$ cat src/rtl/sha256_pkg.sv
// sha256_pkg: address map, status codes and loader state encoding shared with the core
package sha256_pkg;
  localparam logic [6:0] W_MEM_LAST        = 7'd63;
  localparam logic [6:0] IDLE_ADDR         = 7'd64;
  localparam logic [6:0] STATUS_REG        = 7'd65;
  localparam logic [6:0] DIGEST_START_ADDR = 7'd70;
  localparam logic [6:0] DIGEST_END_ADDR   = 7'd101;
  localparam logic [7:0] STATUS_START      = 8'h01;
  typedef enum logic [3:0] {
    ST_CRST, ST_RECV, ST_PAD, ST_START, ST_WAIT, ST_READ, ST_ACK, ST_DONE, ST_DRAIN
  } loader_state_e;
endpackage

$ cat src/rtl/sha256_msg_loader.sv
// sha256_msg_loader: pads a 1..55 byte message into one block, drives sha256_core, returns the digest
module sha256_msg_loader
  import sha256_pkg::*;
#(
  parameter int CORE_RST_CYCLES = 2,
  parameter int IRQ_TIMEOUT     = 127
) (
  input  logic         i_clk,
  input  logic         i_rst_n,
  input  logic [7:0]   i_s_data,
  input  logic         i_s_valid,
  input  logic         i_s_last,
  output logic         o_s_ready,
  output logic [255:0] o_digest,
  output logic         o_digest_valid,
  input  logic         i_digest_ready,
  output logic         o_err,
  output logic         o_core_rst_n,
  output logic [6:0]   o_w_addr,
  output logic [7:0]   o_data8,
  output logic         o_we,
  input  logic         i_irq,
  input  logic [7:0]   i_data_mux
);
  localparam int CW = $clog2(IRQ_TIMEOUT + 1);
  loader_state_e state, state_d;
  logic [5:0] n, n_d;
  logic [4:0] j, j_d;
  logic [CW-1:0] cnt, cnt_d;
  logic we_d, err_d, acc;
  logic [6:0] addr_d;
  logic [7:0] data8_d;
  logic [255:0] digest_d;
  logic [15:0] bitlen;
  logic [5:0] b;
  assign acc = i_s_valid & o_s_ready;
  assign bitlen = {7'd0, n, 3'd0};
  // cnt doubles as core-reset timer, pad byte pointer and irq timeout
  assign b = cnt[5:0];
  // next state and next values of every registered output
  always_comb begin
    state_d = state;
    n_d = n;
    j_d = j;
    cnt_d = cnt;
    we_d = 1'b0;
    addr_d = IDLE_ADDR;
    data8_d = 8'h00;
    digest_d = o_digest;
    err_d = 1'b0;
    case (state)
      ST_CRST: begin
        n_d = '0;
        cnt_d = cnt + 1'b1;
        if (cnt == CW'(CORE_RST_CYCLES - 1)) begin
          state_d = ST_RECV;
          cnt_d = '0;
        end
      end
      ST_RECV: if (acc) begin
        n_d = n + 6'd1;
        if (n == 6'd55) begin
          state_d = i_s_last ? ST_CRST : ST_DRAIN;
          err_d = i_s_last;
          cnt_d = '0;
        end else begin
          we_d = 1'b1;
          addr_d = W_MEM_LAST - {1'b0, n};
          data8_d = i_s_data;
          if (i_s_last) begin
            state_d = ST_PAD;
            cnt_d = CW'(n + 6'd1);
          end
        end
      end
      ST_PAD: begin
        we_d = 1'b1;
        addr_d = W_MEM_LAST - {1'b0, b};
        data8_d = (b == n) ? 8'h80 : (b == 6'd62) ? bitlen[15:8] : (b == 6'd63) ? bitlen[7:0] : 8'h00;
        cnt_d = cnt + 1'b1;
        if (b == 6'd63) state_d = ST_START;
      end
      ST_START: begin
        we_d = 1'b1;
        addr_d = STATUS_REG;
        data8_d = STATUS_START;
        cnt_d = '0;
        state_d = ST_WAIT;
      end
      ST_WAIT: begin
        if (i_irq) begin
          state_d = ST_READ;
          j_d = '0;
          addr_d = DIGEST_START_ADDR;
        end else if (cnt == CW'(IRQ_TIMEOUT - 1)) begin
          err_d = 1'b1;
          state_d = ST_CRST;
          cnt_d = '0;
        end else cnt_d = cnt + 1'b1;
      end
      ST_READ: begin
        digest_d[{j, 3'b000} +: 8] = i_data_mux;
        j_d = j + 5'd1;
        addr_d = DIGEST_START_ADDR + {2'b00, j} + 7'd1;
        if (o_w_addr == DIGEST_END_ADDR) begin
          state_d = ST_ACK;
          addr_d = IDLE_ADDR;
        end
      end
      ST_ACK: begin
        we_d = 1'b1;
        addr_d = STATUS_REG;
        data8_d = STATUS_START;
        state_d = ST_DONE;
      end
      ST_DONE: if (i_digest_ready) begin
        state_d = ST_CRST;
        cnt_d = '0;
      end
      ST_DRAIN: if (acc && i_s_last) begin
        err_d = 1'b1;
        state_d = ST_CRST;
        cnt_d = '0;
      end
      default: begin
        state_d = ST_CRST;
        cnt_d = '0;
      end
    endcase
  end
  // state, counters and all outputs are registered
  always_ff @(posedge i_clk or negedge i_rst_n) begin
    if (!i_rst_n) begin
      state <= ST_CRST;
      n <= '0;
      j <= '0;
      cnt <= '0;
      o_core_rst_n <= 1'b0;
      o_s_ready <= 1'b0;
      o_we <= 1'b0;
      o_w_addr <= IDLE_ADDR;
      o_data8 <= 8'h00;
      o_digest <= '0;
      o_digest_valid <= 1'b0;
      o_err <= 1'b0;
    end else begin
      state <= state_d;
      n <= n_d;
      j <= j_d;
      cnt <= cnt_d;
      o_core_rst_n <= state_d != ST_CRST;
      o_s_ready <= state_d == ST_RECV || state_d == ST_DRAIN;
      o_we <= we_d;
      o_w_addr <= addr_d;
      o_data8 <= data8_d;
      o_digest <= digest_d;
      o_digest_valid <= state_d == ST_DONE;
      o_err <= err_d;
    end
  end
endmodule

$ cat config.mk
export PLATFORM = asap7
export DESIGN_NAME = sha256_msg_loader
export DESIGN_NICKNAME = d
export VERILOG_FILES = /design/src/rtl/sha256_pkg.sv /design/src/rtl/sha256_msg_loader.sv
export SDC_FILE = /design/constraint.sdc
export NUM_CORES = 1
export LEC_CHECK = 0
export BUFFER_PORTS_ARGS = -buffer_cell BUFx2_ASAP7_75t_R
export CELL_PAD_IN_SITES_DETAIL_PLACEMENT = 0
export CELL_PAD_IN_SITES_GLOBAL_PLACEMENT = 2
export CORE_ASPECT_RATIO = 0.5
export CORE_MARGIN = 1
export CORE_UTILIZATION = 34
export CORNER = BC
export DETAILED_ROUTE_END_ITERATION = 8
export PLACE_DENSITY_LB_ADDON = 0.1
export SYNTH_ARGS = -nofsm -noshare
export SYNTH_HDL_FRONTEND = slang
export SYNTH_SLANG_ARGS = --single-unit
$ cat constraint.sdc
# times in ps, capacitances in fF
create_clock -name i_clk -period 245 [get_ports i_clk]
set_input_delay 12.25 -clock i_clk [delete_from_list [all_inputs] [get_ports i_clk]]
set_output_delay 12.25 -clock i_clk [all_outputs]
set_load 5 [all_outputs]
==> flow_summary_export.csv, run 1 <==
group,metric,value,unit
outcome,outcome,"complete, no violations",
sta,setup_viol,0,
drt,avgViaCountPerCell,6.70,
drt,wl_m3,2920,microns
sta,fin_skew,7.68,ps
logic_synthesis,yosysWarnings,1,
logic_synthesis,synthTopCellsByArea,"DFFASRHQNx1 55%, AO21x1 11%, NOR2x1 8.3%",
logic_synthesis,synth_cell_types,38,
placed_design,dp_hpwl,4130,microns
sta,fin_ws,5.32,ps
placed_design,port_buffers,297,
setup_path,crit_family,"simple AND/OR/NAND/NOR gates",
die,start_util,34.3,%
logic_synthesis,synth_seq_cells,298,
logic_synthesis,async_flop_share,100,%
final_layout,layout.nets,2157,
global_route,grt_max_degree,54,
clock_tree,cts_buffer_depth,3,
final_layout,stdcell_count,2306,
pwr,powerDensity,21700,mW/mm^2
sta,post-route-period-util,97.8,%
final_layout,antenna_cells,0,
logic_synthesis,synthesis.area,207,sq um
sta,layout_min_cycle_time,240,ps
clock_tree,h-tree-depth,1,
die,rows,64,
drt,vias,15400,
setup_path,timing.critical_path.buf_inv,2,
logic_synthesis,synth_top_area_cell,"DFFASRHQNx1",
hold_path,min_path_type,"in -> reg",
drt,wl_m4,312,microns
drt,drt_first_pass_iters,4,
global_route,grtUsageTotal,9.36,%
final_layout,areaGrowthSynthToFinish,24.4,%
global_route,gr-total-overflow,0,
drt,drt_iter0_drc,378,
placed_design,dp.cells,2203,
logic_synthesis,yosys_most_used_dff,"DFFASRHQNx1",
logic_synthesis,syn_area_per_cell,0.141,sq um
drt,drcViolationCount,0,
die,fp.dieW,36.9,microns
logic_synthesis,synthTopCellsByCount,"309 x INVx1, 298 x DFFASRHQNx1, 256 x AO21x1, 196 x NOR2x1",
pwr,total_power,0.00558,W
global_route,grt_pass1_vias,14000,
setup_path,crit_path_end_kind,"flop",
clock_tree,cts_inserted_buffers,16,
final_layout,fin_util,42.7,%
global_route,grt_pass1_wl,8360,microns
run,maxCapViolCount,0,
sta,final_hold_viol_count,0,
logic_synthesis,synth.most_common_cell,"INVx1",
sta,rsz0062_at_grt,"yes",
setup_path,crit_slowest_cell,"DFFASRHQNx1",
logic_synthesis,syn_inst,1467,
setup_path,arrival,303,ps
drt,avgRoutedWirePerCell,2.48,microns
clock_tree,clock-root-buffer,"BUFx8",
die,io-pin-count,298,
sta,slew_viol_final,0,
clock_tree,cts.sinks,298,
logic_synthesis,yosysSeqAreaShare,54.6,%
final_layout,drive_gt1_share,27.7,%
setup_path,path_cells,"INVx1 -> AND4x2 -> BUFx6f -> AND3x1 -> AND2x2 -> NOR2x1 -> AO21x1",
sta,whs,0.633,ps
die,coreArea,602,sq um
setup_path,startpoint_type,"flop",
sta,fmax,4170,MHz
drt,m2_length,2270,microns
clock_tree,clkTransAtPathRegs,16,ps
sta,maxSlewHeadroom,26.6,%
logic_synthesis,synth_top_area_share,54.6,%
setup_path,path_class,"reg -> reg",
clock_tree,insertion_delay,67,ps
setup_path,path_max_fanout,16,
sta,tightest_slew,235,ps
drt,ant_nets,0,
drt,drt_wl_total,5710,microns
die,fp.dieArea,717,sq um
clock_tree,cts_tree,"built",
placed_design,globalplace.congestion,0.556,
placed_design,pre_cts_slack,5.18,ps
setup_path,required,308,ps
pwr,p_leak,131,nW
die,die_y,19.4,microns
setup_path,max_stage_delay,43,ps
pwr,vdd_drop_max,7.18,mV
==> worst register-to-register path, delay by kind of cell (launching register included) <==
kind	cells	stage delay (ps)
buffers and inverters	2	41
and+or+nand+nor	4	134
DFF	1	43
AOI/OAI and AO/OA	1	18
==> flip-flops by register name, indices dropped and copies added (netlist names), 4 cells and up <==
register / cells
o_w_addr: 7
cnt: 7
state: 4
n: 6
o_data8: 8
o_digest: 256
j: 5
==> cells in the final DEF, fill, tap and decap left out, types with 2 or more instances in the layout <==
cell type	Yosys	routed
AO31x2	2	2
AND4x1	16	16
BUFx16f	0	14
AND4x2	2	2
NOR2x1	196	196
OR2x2	11	11
AOI21x1	5	5
AND5x1	2	2
BUFx3	16	60
NOR3x1	2	2
OAI21x1	10	10
BUFx6f	6	11
NAND2x1	38	38
INVx4	0	2
AND2x2	62	60
OR4x1	8	8
INVx1	309	309
DFFASRHQNx1	298	298
XNOR2x2	5	5
OAI22x1	6	6
OR3x1	14	14
OA21x2	25	25
TIEHIx1	1	298
AO21x1	256	256
OR5x1	7	7
BUFx8	0	5
BUFx12	0	2
XOR2x2	8	8
AO22x1	9	9
AO32x1	9	9
AO222x2	4	4
AND2x4	3	5
BUFx2	62	373
AND3x1	62	61
AO221x1	5	5
==> cells by family (layout without fill, tap and decap cells) <==
group / count (synthesis) / in the layout / share of synthesized area, %
and+or+nand+nor: 426 / 426 / 18.7
DFF: 298 / 298 / 54.6
other: 1 / 298 / 0.0212
xor gates and xnor gates: 13 / 13 / 1.01
buffers and inverters: 396 / 777 / 10.1
AOI/OAI and AO/OA: 333 / 333 / 15.5
==> worst paths after layout <==
path	start	slack (ps)	to	depth (start not counted)
max	state[2]	5	o_digest[110]	7
min	i_data_mux[1]	0.6	o_digest[185]	3
max reg2reg	state[2]	5	o_digest[110]	7
min reg2reg	o_digest[122]	39	o_digest[122]	1
max in group asynchronous	i_rst_n	112	o_w_addr[6]	5
min in group asynchronous	i_rst_n	5	o_digest[226]	5
==> cell type report <==
type | count | area, sq um
clock buffers | 25 | 6.12
clock inverters | 3 | 0.248
fillers | 3347 | 345
inverters | 309 | 13.5
multi-input cells | 772 | 72.9
flip-flops and latches | 298 | 113
well taps | 161 | 4.69
tie cells | 298 | 13.0
repair buffers | 440 | 33.8
==> power by group <==
| part | switching, W | internal (W) |
|---|---|---|
| Combinational | 0.00153 | 0.000978 |
| Clock | 0.000648 | 0.000696 |
| Sequential | 0.000161 | 0.00157 |
==> metal layers <==
| metal | GRT usage (%) | vias up | share of wire, % |
|---|---|---|---|
| M1 | - | 5606 | - |
| M2 | 21.9 | 8721 | 40 |
| M3 | 20.1 | 839 | 51 |
| M4 | 1.63 | 279 | 5.5 |
| M5 | 1.76 | 0 | 3.6 |
| M6 | 0 | 0 | 0 |
| M7 | 0 | - | 0 |
==> timing repair <==
item / 4_1_cts / 5_1_grt
hold buffers: 72 / 1
setup buffers: 2 / 0
setup endpoints to repair: 8 / 88
endpoints found under the hold margin: 270 / 1
pin swaps: 0 / 0
resized for setup: 1 / 2
==> stage by stage <==
stage                     TNS, ps  instance area [sq um]
after floorplan                 0                    220
after global placement          0                    245
after detailed placement        0                    245
after CTS                       0                    257
after global routing        -38.8                    257
final                           0                    257
(Power assumes the default switching activity.)
==> run 2: changes to the inputs <==
--- a/config.mk
+++ b/config.mk
@@ -5,7 +5,7 @@
 export SDC_FILE = /design/constraint.sdc
 export NUM_CORES = 1
 export LEC_CHECK = 0
-export BUFFER_PORTS_ARGS = -buffer_cell BUFx2_ASAP7_75t_R
+export BUFFER_PORTS_ARGS = -buffer_cell BUFx3_ASAP7_75t_R
 export CELL_PAD_IN_SITES_DETAIL_PLACEMENT = 0
 export CELL_PAD_IN_SITES_GLOBAL_PLACEMENT = 2
 export CORE_ASPECT_RATIO = 0.5
==> run 2 against run 1 <==
  * Count of clock-buffer cells in the layout stayed put
  * Sequential power about the same
  * Routed wire length grew 1.1%
  * First-iteration DRC count down 5.8%
  * Flip-flop and latch count did not move
  * Utilization increased by 0.91 points
  * Highest routed layer unchanged
==> flow_summary_export.csv, run 2 (synthesis results as in run 1) <==
group,metric,value,unit
setup_path,startpoint_type,"flop",
hold_path,hold_depth,5,
final_layout,regArea,113,sq um
final_layout,layout.nets,2166,
clock_tree,cts.sinks,298,
global_route,grtUsageTotal,9.48,%
run,maxCapViolCount,0,
die,rows,64,
sta,tightest_slew,193,ps
die,die_y,19.4,microns
sta,post-route-period-util,97.8,%
setup_path,crit_path_end_kind,"flop",
clock_tree,cts_buffer_depth,3,
sta,final_hold_viol_count,0,
pwr,total_power,0.00576,W
pwr,p_leak,141,nW
clock_tree,h-tree-depth,1,
global_route,use_m3,20.3,%
final_layout,n_fill_cell,3305,
sta,maxSlewHeadroom,39.8,%
placed_design,port_buffers,297,
die,start_util,34.3,%
final_layout,multi_input_area,72.9,sq um
setup_path,path_max_fanout,12,
setup_path,crit_slowest_cell,"DFFASRHQNx1",
clock_tree,clock-root-buffer,"BUFx8",
global_route,m4_usage,1.96,%
drt,ant_nets,0,
drt,drt_first_pass_iters,4,
setup_path,cpMostUsedCell,"BUFx3",
global_route,grt_max_degree,56,
die,coreArea,602,sq um
sta,fin_tns_setup,0,ps
sta,fmax,4170,MHz
hold_path,min_path_type,"in -> reg",
hold_path,min_to,"o_digest[223]",
setup_path,crit_family,"simple AND/OR/NAND/NOR gates",
pwr,powerDensity,21900,mW/mm^2
pwr,vdd_drop_max,7.21,mV
drt,drt_wl_total,5770,microns
setup_path,worst-r2r-cell-count,7,
final_layout,final_cell_mix,"355 x BUFx3, 309 x INVx1, 298 x DFFASRHQNx1, 298 x TIEHIx1, 256 x AO21x1",
setup_path,r2r-end,"o_digest[96]",
die,fp.dieArea,717,sq um
sta,setup_viol,0,
setup_path,reg2reg_from,"state[3]",
global_route,grt_pass1_wl,8420,microns
placed_design,dp_hpwl,4140,microns
setup_path,timing.critical_path.buf_inv,2,
hold_path,hp-start,"i_data_mux[7]",
clock_tree,cts_inserted_buffers,16,
sta,fin_ws,5.31,ps
sta,whs,4.67,ps
drt,vias,15500,
clock_tree,cts_tree,"built",
die,io-pin-count,298,
sta,slew_viol_final,0,
drt,drcViolationCount,0,
setup_path,arrival,291,ps
sta,rsz0062_at_grt,"no",
placed_design,globalplace.congestion,0.548,
sta,fin_skew,5.75,ps
outcome,outcome,"complete, no violations",
final_layout,final_cell_area,263,sq um
clock_tree,insertion_delay,69,ps
final_layout,largest_reg_flops,256,
placed_design,pre_cts_slack,4.73,ps
drt,avgRoutedWirePerCell,2.49,microns
clock_tree,clkTransAtPathRegs,14,ps
setup_path,max_stage_delay,56,ps
final_layout,antenna_cells,0,
drt,avgViaCountPerCell,6.69,
final_layout,drive_gt1_share,27.9,%
setup_path,required,296,ps
drt,drt_iter0_drc,356,
setup_path,path_cells,"BUFx3 -> NAND2x1 -> OR3x1 -> OR4x1 -> BUFx3 -> NOR2x1 -> AO21x1",
sta,layout_min_cycle_time,240,ps
final_layout,final_common_cell,"BUFx3",
global_route,grt.m2_usage,21.9,%
setup_path,r2r_slack,5,ps
global_route,gr-total-overflow,0,
global_route,top_usage_layer,"M2",
placed_design,placed_area,249,sq um
final_layout,areaGrowthSynthToFinish,27.1,%
global_route,grt_pass1_vias,13900,
final_layout,top_regs,"o_digest: 256 flops, o_data8: 8 flops",
final_layout,regMostFlops,"o_digest",
die,fp.dieW,36.9,microns
setup_path,path_class,"reg -> reg",
## run 2: cell count changes in the layout (fill, tap and decap cells not counted)
cell	delta
AND3x1	+1
AND3x2	-1
BUFx12	+4
BUFx2	-289
BUFx3	+295
BUFx8	-1
## run 2: final cells by class
| cell class | count | area share [%] |
|---|---|---|
| inverters | 309 | 5.14 |
| tie cells | 298 | 4.96 |
| clock inverters | 3 | 0.0944 |
| flip-flops and latches | 298 | 43.0 |
| well taps | 161 | 1.79 |
| clock buffers | 25 | 2.54 |
| multi-input cells | 772 | 27.7 |
| repair buffers | 449 | 14.7 |
## run 2: layer usage
layer	part of all wire, %	vias to the layer above	wire [microns]
M1	-	5624	-
M2	39	8762	2250
M3	51	823	2950
M4	6.3	287	361
M5	3.7	0	215
M6	0	0	0
M7	0	-	0
## run 2: repair_timing
| item | CTS | global route |
|---|---|---|
| setup buffers | 0 | 2 |
| endpoints found under the hold margin | 351 | 0 |
| endpoints found under the setup margin | 0 | 35 |
| hold buffers | 83 | 0 |
| resized for setup | 0 | 2 |
## run 2: power by group
| group | leakage, nW | internal, W | switching (W) |
|---|---|---|---|
| Combinational | 104 | 0.00107 | 0.00154 |
| Clock | 6.77 | 0.000772 | 0.000654 |
| Sequential | 30.5 | 0.00157 | 0.000160 |
| Total | 141 | 0.00341 | 0.00235 |
## run 2: worst min-delay path, stage by stage
cell	delay, ps
BUFx2	10
BUFx2	12
BUFx3	18
AND3x1	14
AO21x1	13
## run 2: worst max-delay path by stage
stage / startpoint / endpoint / depth (start not counted)
final: state[3] / o_digest[96] / 7
after global routing: state[2] / o_digest[174] / 7
after CTS: state[3] / o_digest[70] / 6
after detailed placement: state[3] / o_digest[70] / 6
after global placement: state[3] / o_digest[65] / 6
after floorplan: j[1] / o_digest[87] / 10
## run 2: stage by stage
stage	instances	util (%)
after global placement	2202	41.4
final	2315	43.6
after detailed placement	2202	41.4
after global routing	2315	43.6
after floorplan	1764	-
after CTS	2313	43.6
==> run 3: changes to the inputs <==
--- a/config.mk
+++ b/config.mk
@@ -5,6 +5,7 @@
 export SDC_FILE = /design/constraint.sdc
 export NUM_CORES = 1
 export LEC_CHECK = 0
+export ABC_AREA = 1
 export BUFFER_PORTS_ARGS = -buffer_cell BUFx3_ASAP7_75t_R
 export CELL_PAD_IN_SITES_DETAIL_PLACEMENT = 0
 export CELL_PAD_IN_SITES_GLOBAL_PLACEMENT = 2
==> run 3 against run 2 <==
  * Utilization down 0.14 points
  * Highest routed layer unchanged
  * Synthesized cell count up 14%
  * Critical path depth up 2
  * Largest cell class unchanged
  * Register-to-register slack worse by 2 ps
  * Clock skew up 1.6 ps
==> flow_summary_export.csv, run 3 <==
group,metric,value,unit
logic_synthesis,synth.most_common_cell,"INVx1",
hold_path,min_path_type,"in -> reg",
logic_synthesis,yosysWarnings,1,
logic_synthesis,synth-simple-area-share,22.3,%
final_layout,final_common_cell,"BUFx3",
sta,fin_skew,7.32,ps
die,fp.dieW,38.9,microns
final_layout,antenna_cells,0,
die,start_util,34.2,%
final_layout,areaGrowthSynthToFinish,27.0,%
setup_path,crit_family,"buffers and inverters",
die,fp.dieArea,797,sq um
setup_path,reg2reg_from,"j[1]",
run,maxCapViolCount,0,
global_route,grtUsageTotal,9.86,%
outcome,outcome,"complete, no violations",
global_route,grt_max_degree,71,
logic_synthesis,synthTopCellsByArea,"DFFASRHQNx1 49%, OAI21x1 8.8%, NOR2x1 7.5%",
sta,rsz0062_at_grt,"no",
pwr,powerDensity,25100,mW/mm^2
logic_synthesis,synth_seq_cells,298,
setup_path,startpoint_type,"flop",
global_route,grt_pass1_vias,15500,
pwr,pwr-share-comb,53.2,%
drt,vias,17200,
final_layout,final_cell_mix,"390 x BUFx3, 373 x INVx1, 298 x DFFASRHQNx1, 298 x TIEHIx1, 197 x NOR2x1",
pwr,pwr-share-seq,28.8,%
sta,setup_viol,0,
sta,fmax,4140,MHz
clock_tree,insertion_delay,69,ps
logic_synthesis,synth_top_area_share,48.7,%
drt,ant_nets,0,
clock_tree,cts_buffer_depth,3,
setup_path,timing.critical_path.buf_inv,3,
logic_synthesis,synthesis.area,232,sq um
pwr,p_leak,170,nW
setup_path,endpoint,"o_digest[43]",
sta,slew_viol_final,0,
setup_path,path_cells,"BUFx3 -> AND2x4 -> NAND2x2 -> OAI21x1 -> BUFx3 -> NAND3x2 -> BUFx12f -> OAI21x1 -> OAI21x1",
drt,drt_iter0_drc,329,
sta,layout_min_cycle_time,242,ps
final_layout,regMostFlops,"o_digest",
logic_synthesis,synth_cell_types,37,
global_route,grt_pass1_wl,9530,microns
setup_path,crit_slowest_cell,"DFFASRHQNx1",
global_route,gr-total-overflow,0,
logic_synthesis,synth_compound_gate_area_share,18.4,%
setup_path,worst-r2r-cell-count,9,
clock_tree,clkTransAtPathRegs,18,ps
drt,avgViaCountPerCell,6.62,
sta,whs,2.75,ps
clock_tree,cts.sinks,298,
setup_path,required,297,ps
logic_synthesis,synthAdderAreaFrac,0,%
drt,drcViolationCount,0,
pwr,p_int,0.00397,W
setup_path,r2r-end,"o_digest[43]",
logic_synthesis,synthTopCellsByCount,"374 x INVx1, 298 x DFFASRHQNx1, 200 x NOR2x1, 193 x NAND2x1, 175 x OAI21x1",
sta,maxSlewHeadroom,49.9,%
setup_path,path_class,"reg -> reg",
logic_synthesis,synth_comb_area_leader,"simple AND/OR/NAND/NOR gates",
sta,fin_tns_setup,0,ps
logic_synthesis,yosys_most_used_dff,"DFFASRHQNx1",
logic_synthesis,yosysSeqAreaShare,48.7,%
setup_path,cp_num_cells,9,
setup_path,cpMostUsedCell,"OAI21x1",
sta,final_hold_viol_count,0,
die,io-pin-count,298,
logic_synthesis,syn_inst,1674,
clock_tree,cts_inserted_buffers,16,
final_layout,layout.nets,2442,
sta,post-route-period-util,98.6,%
pwr,power.switching,0.00343,W
logic_synthesis,synth_xor_area_share,0.692,%
logic_synthesis,syn_area_per_cell,0.139,sq um
die,rows,68,
pwr,pwr-share-clk,18.0,%
pwr,total_power,0.00740,W
setup_path,path_max_fanout,26,
placed_design,port_buffers,297,
setup_path,arrival,294,ps
logic_synthesis,synth_top_area_cell,"DFFASRHQNx1",
die,die_y,20.5,microns
clock_tree,cts_tree,"built",
drt,drt_first_pass_iters,3,
sta,tightest_slew,160,ps
clock_tree,h-tree-depth,1,
clock_tree,clock-root-buffer,"BUFx8",
placed_design,dp_hpwl,5070,microns
setup_path,worstSetupStartpoint,"j[1]",
pwr,vdd_drop_max,7.54,mV
logic_synthesis,async_flop_share,100,%
setup_path,crit_path_end_kind,"flop",
setup_path,r2r_slack,3,ps
placed_design,globalplace.congestion,0.564,
drt,drt_wl_total,6650,microns
final_layout,drive_gt1_share,26.1,%
final_layout,top_regs,"o_digest: 256 flops, o_data8: 8 flops",
die,coreArea,677,sq um
drt,avgRoutedWirePerCell,2.56,microns
setup_path,max_stage_delay,47,ps
pwr,swShare,46.3,%
final_layout,largest_reg_flops,256,
-- run 3: cell count changes in the layout (fill, tap and decap cells not counted), moves of 22 or more --
cell / before / now
OAI21x1: 10 / 175
OAI22x1: 6 / 33
NAND2x2: 0 / 22
NAND2x1: 38 / 192
NOR3x1: 2 / 24
AND2x2: 60 / 25
INVx1: 309 / 373
BUFx3: 355 / 390
AO21x1: 256 / 82
AOI21x1: 5 / 52
AND3x1: 62 / 22
-- run 3: worst min-delay path by stage --
stage / start / end / slack, ps / depth (start not counted)
final: i_data_mux[5] / o_digest[181] / 3 / 5
after global routing: i_data_mux[5] / o_digest[181] / 0.05 / 5
after CTS: i_digest_ready / state[1] / 0.5 / 7
after detailed placement: i_rst_n / o_digest[245] / 17 / 1
after global placement: i_rst_n / o_digest[245] / 18 / 1
after floorplan: i_rst_n / o_w_addr[6] / -14 / 0
-- run 3: cell families (layout without fill, tap and decap cells) --
| logic type | Yosys count | in the layout |
|---|---|---|
| buffers and inverters | 454 | 912 |
| AO/OA/AOI/OAI | 378 | 378 |
| AND/OR/NAND/NOR | 533 | 533 |
| other | 1 | 298 |
| XOR/XNOR | 10 | 10 |
| flip-flops | 298 | 298 |
-- run 3: power groups by stage --
| stage | sequential, W | clock (W) | combinational [W] |
|---|---|---|---|
| floorplan | 0.00215 | 0 | 0.00282 |
| global placement | 0.00218 | 0 | 0.00379 |
| detailed placement | 0.00218 | 0 | 0.00380 |
| CTS | 0.00214 | 0.00135 | 0.00384 |
| global route | 0.00214 | 0.00140 | 0.00411 |
| finish | 0.00213 | 0.00133 | 0.00393 |
-- run 3: final cells by class --
cell class	count	area (sq um)
repair buffers	498	43.8
fillers	3689	383
tie cells	298	13.0
clock buffers	20	5.60
clock inverters	7	0.569
well taps	171	4.99
inverters	387	17.2
flip-flops and latches	298	113
multi-input cells	921	96.5
-- run 3: repair_timing --
item / in CTS / in global routing
hold buffers: 87 / 0
resized for setup: 0 / 10
hold endpoints to repair: 303 / 0
endpoints found under the setup margin: 0 / 118
setup buffers: 0 / 18
-- run 3: tightest hold or removal path, cell delays in order --
cell and delay, ps:
BUFx2 10, BUFx2 12, BUFx3 11, BUFx2 20, OA21x2 19
-- run 3: stage by stage --
| stage | util (%) | area, sq um | instances | setup slack [ps] |
|---|---|---|---|---|
| 2_1_floorplan | - | 245 | 1971 | 8.11 |
| 3_3_place_gp | 41.3 | 280 | 2468 | 3.34 |
| 3_5_place_dp | 41.3 | 280 | 2468 | 4.40 |
| 4_1_cts | 43.2 | 292 | 2582 | 0.487 |
| 5_1_grt | 43.5 | 295 | 2600 | 0.0907 |
| 6_report | 43.5 | 295 | 2600 | 3.47 |
-- run 3: metal layers --
layer	GRT usage [%]	part of all wire [%]	wire (microns)	up-vias
M7	0	0	0	-
M6	0	0	0	0
M5	1.96	3.9	258	0
M4	1.66	5.2	344	292
M3	20.9	51	3380	816
M2	23.3	40	2670	9790
M1	-	-	-	6305
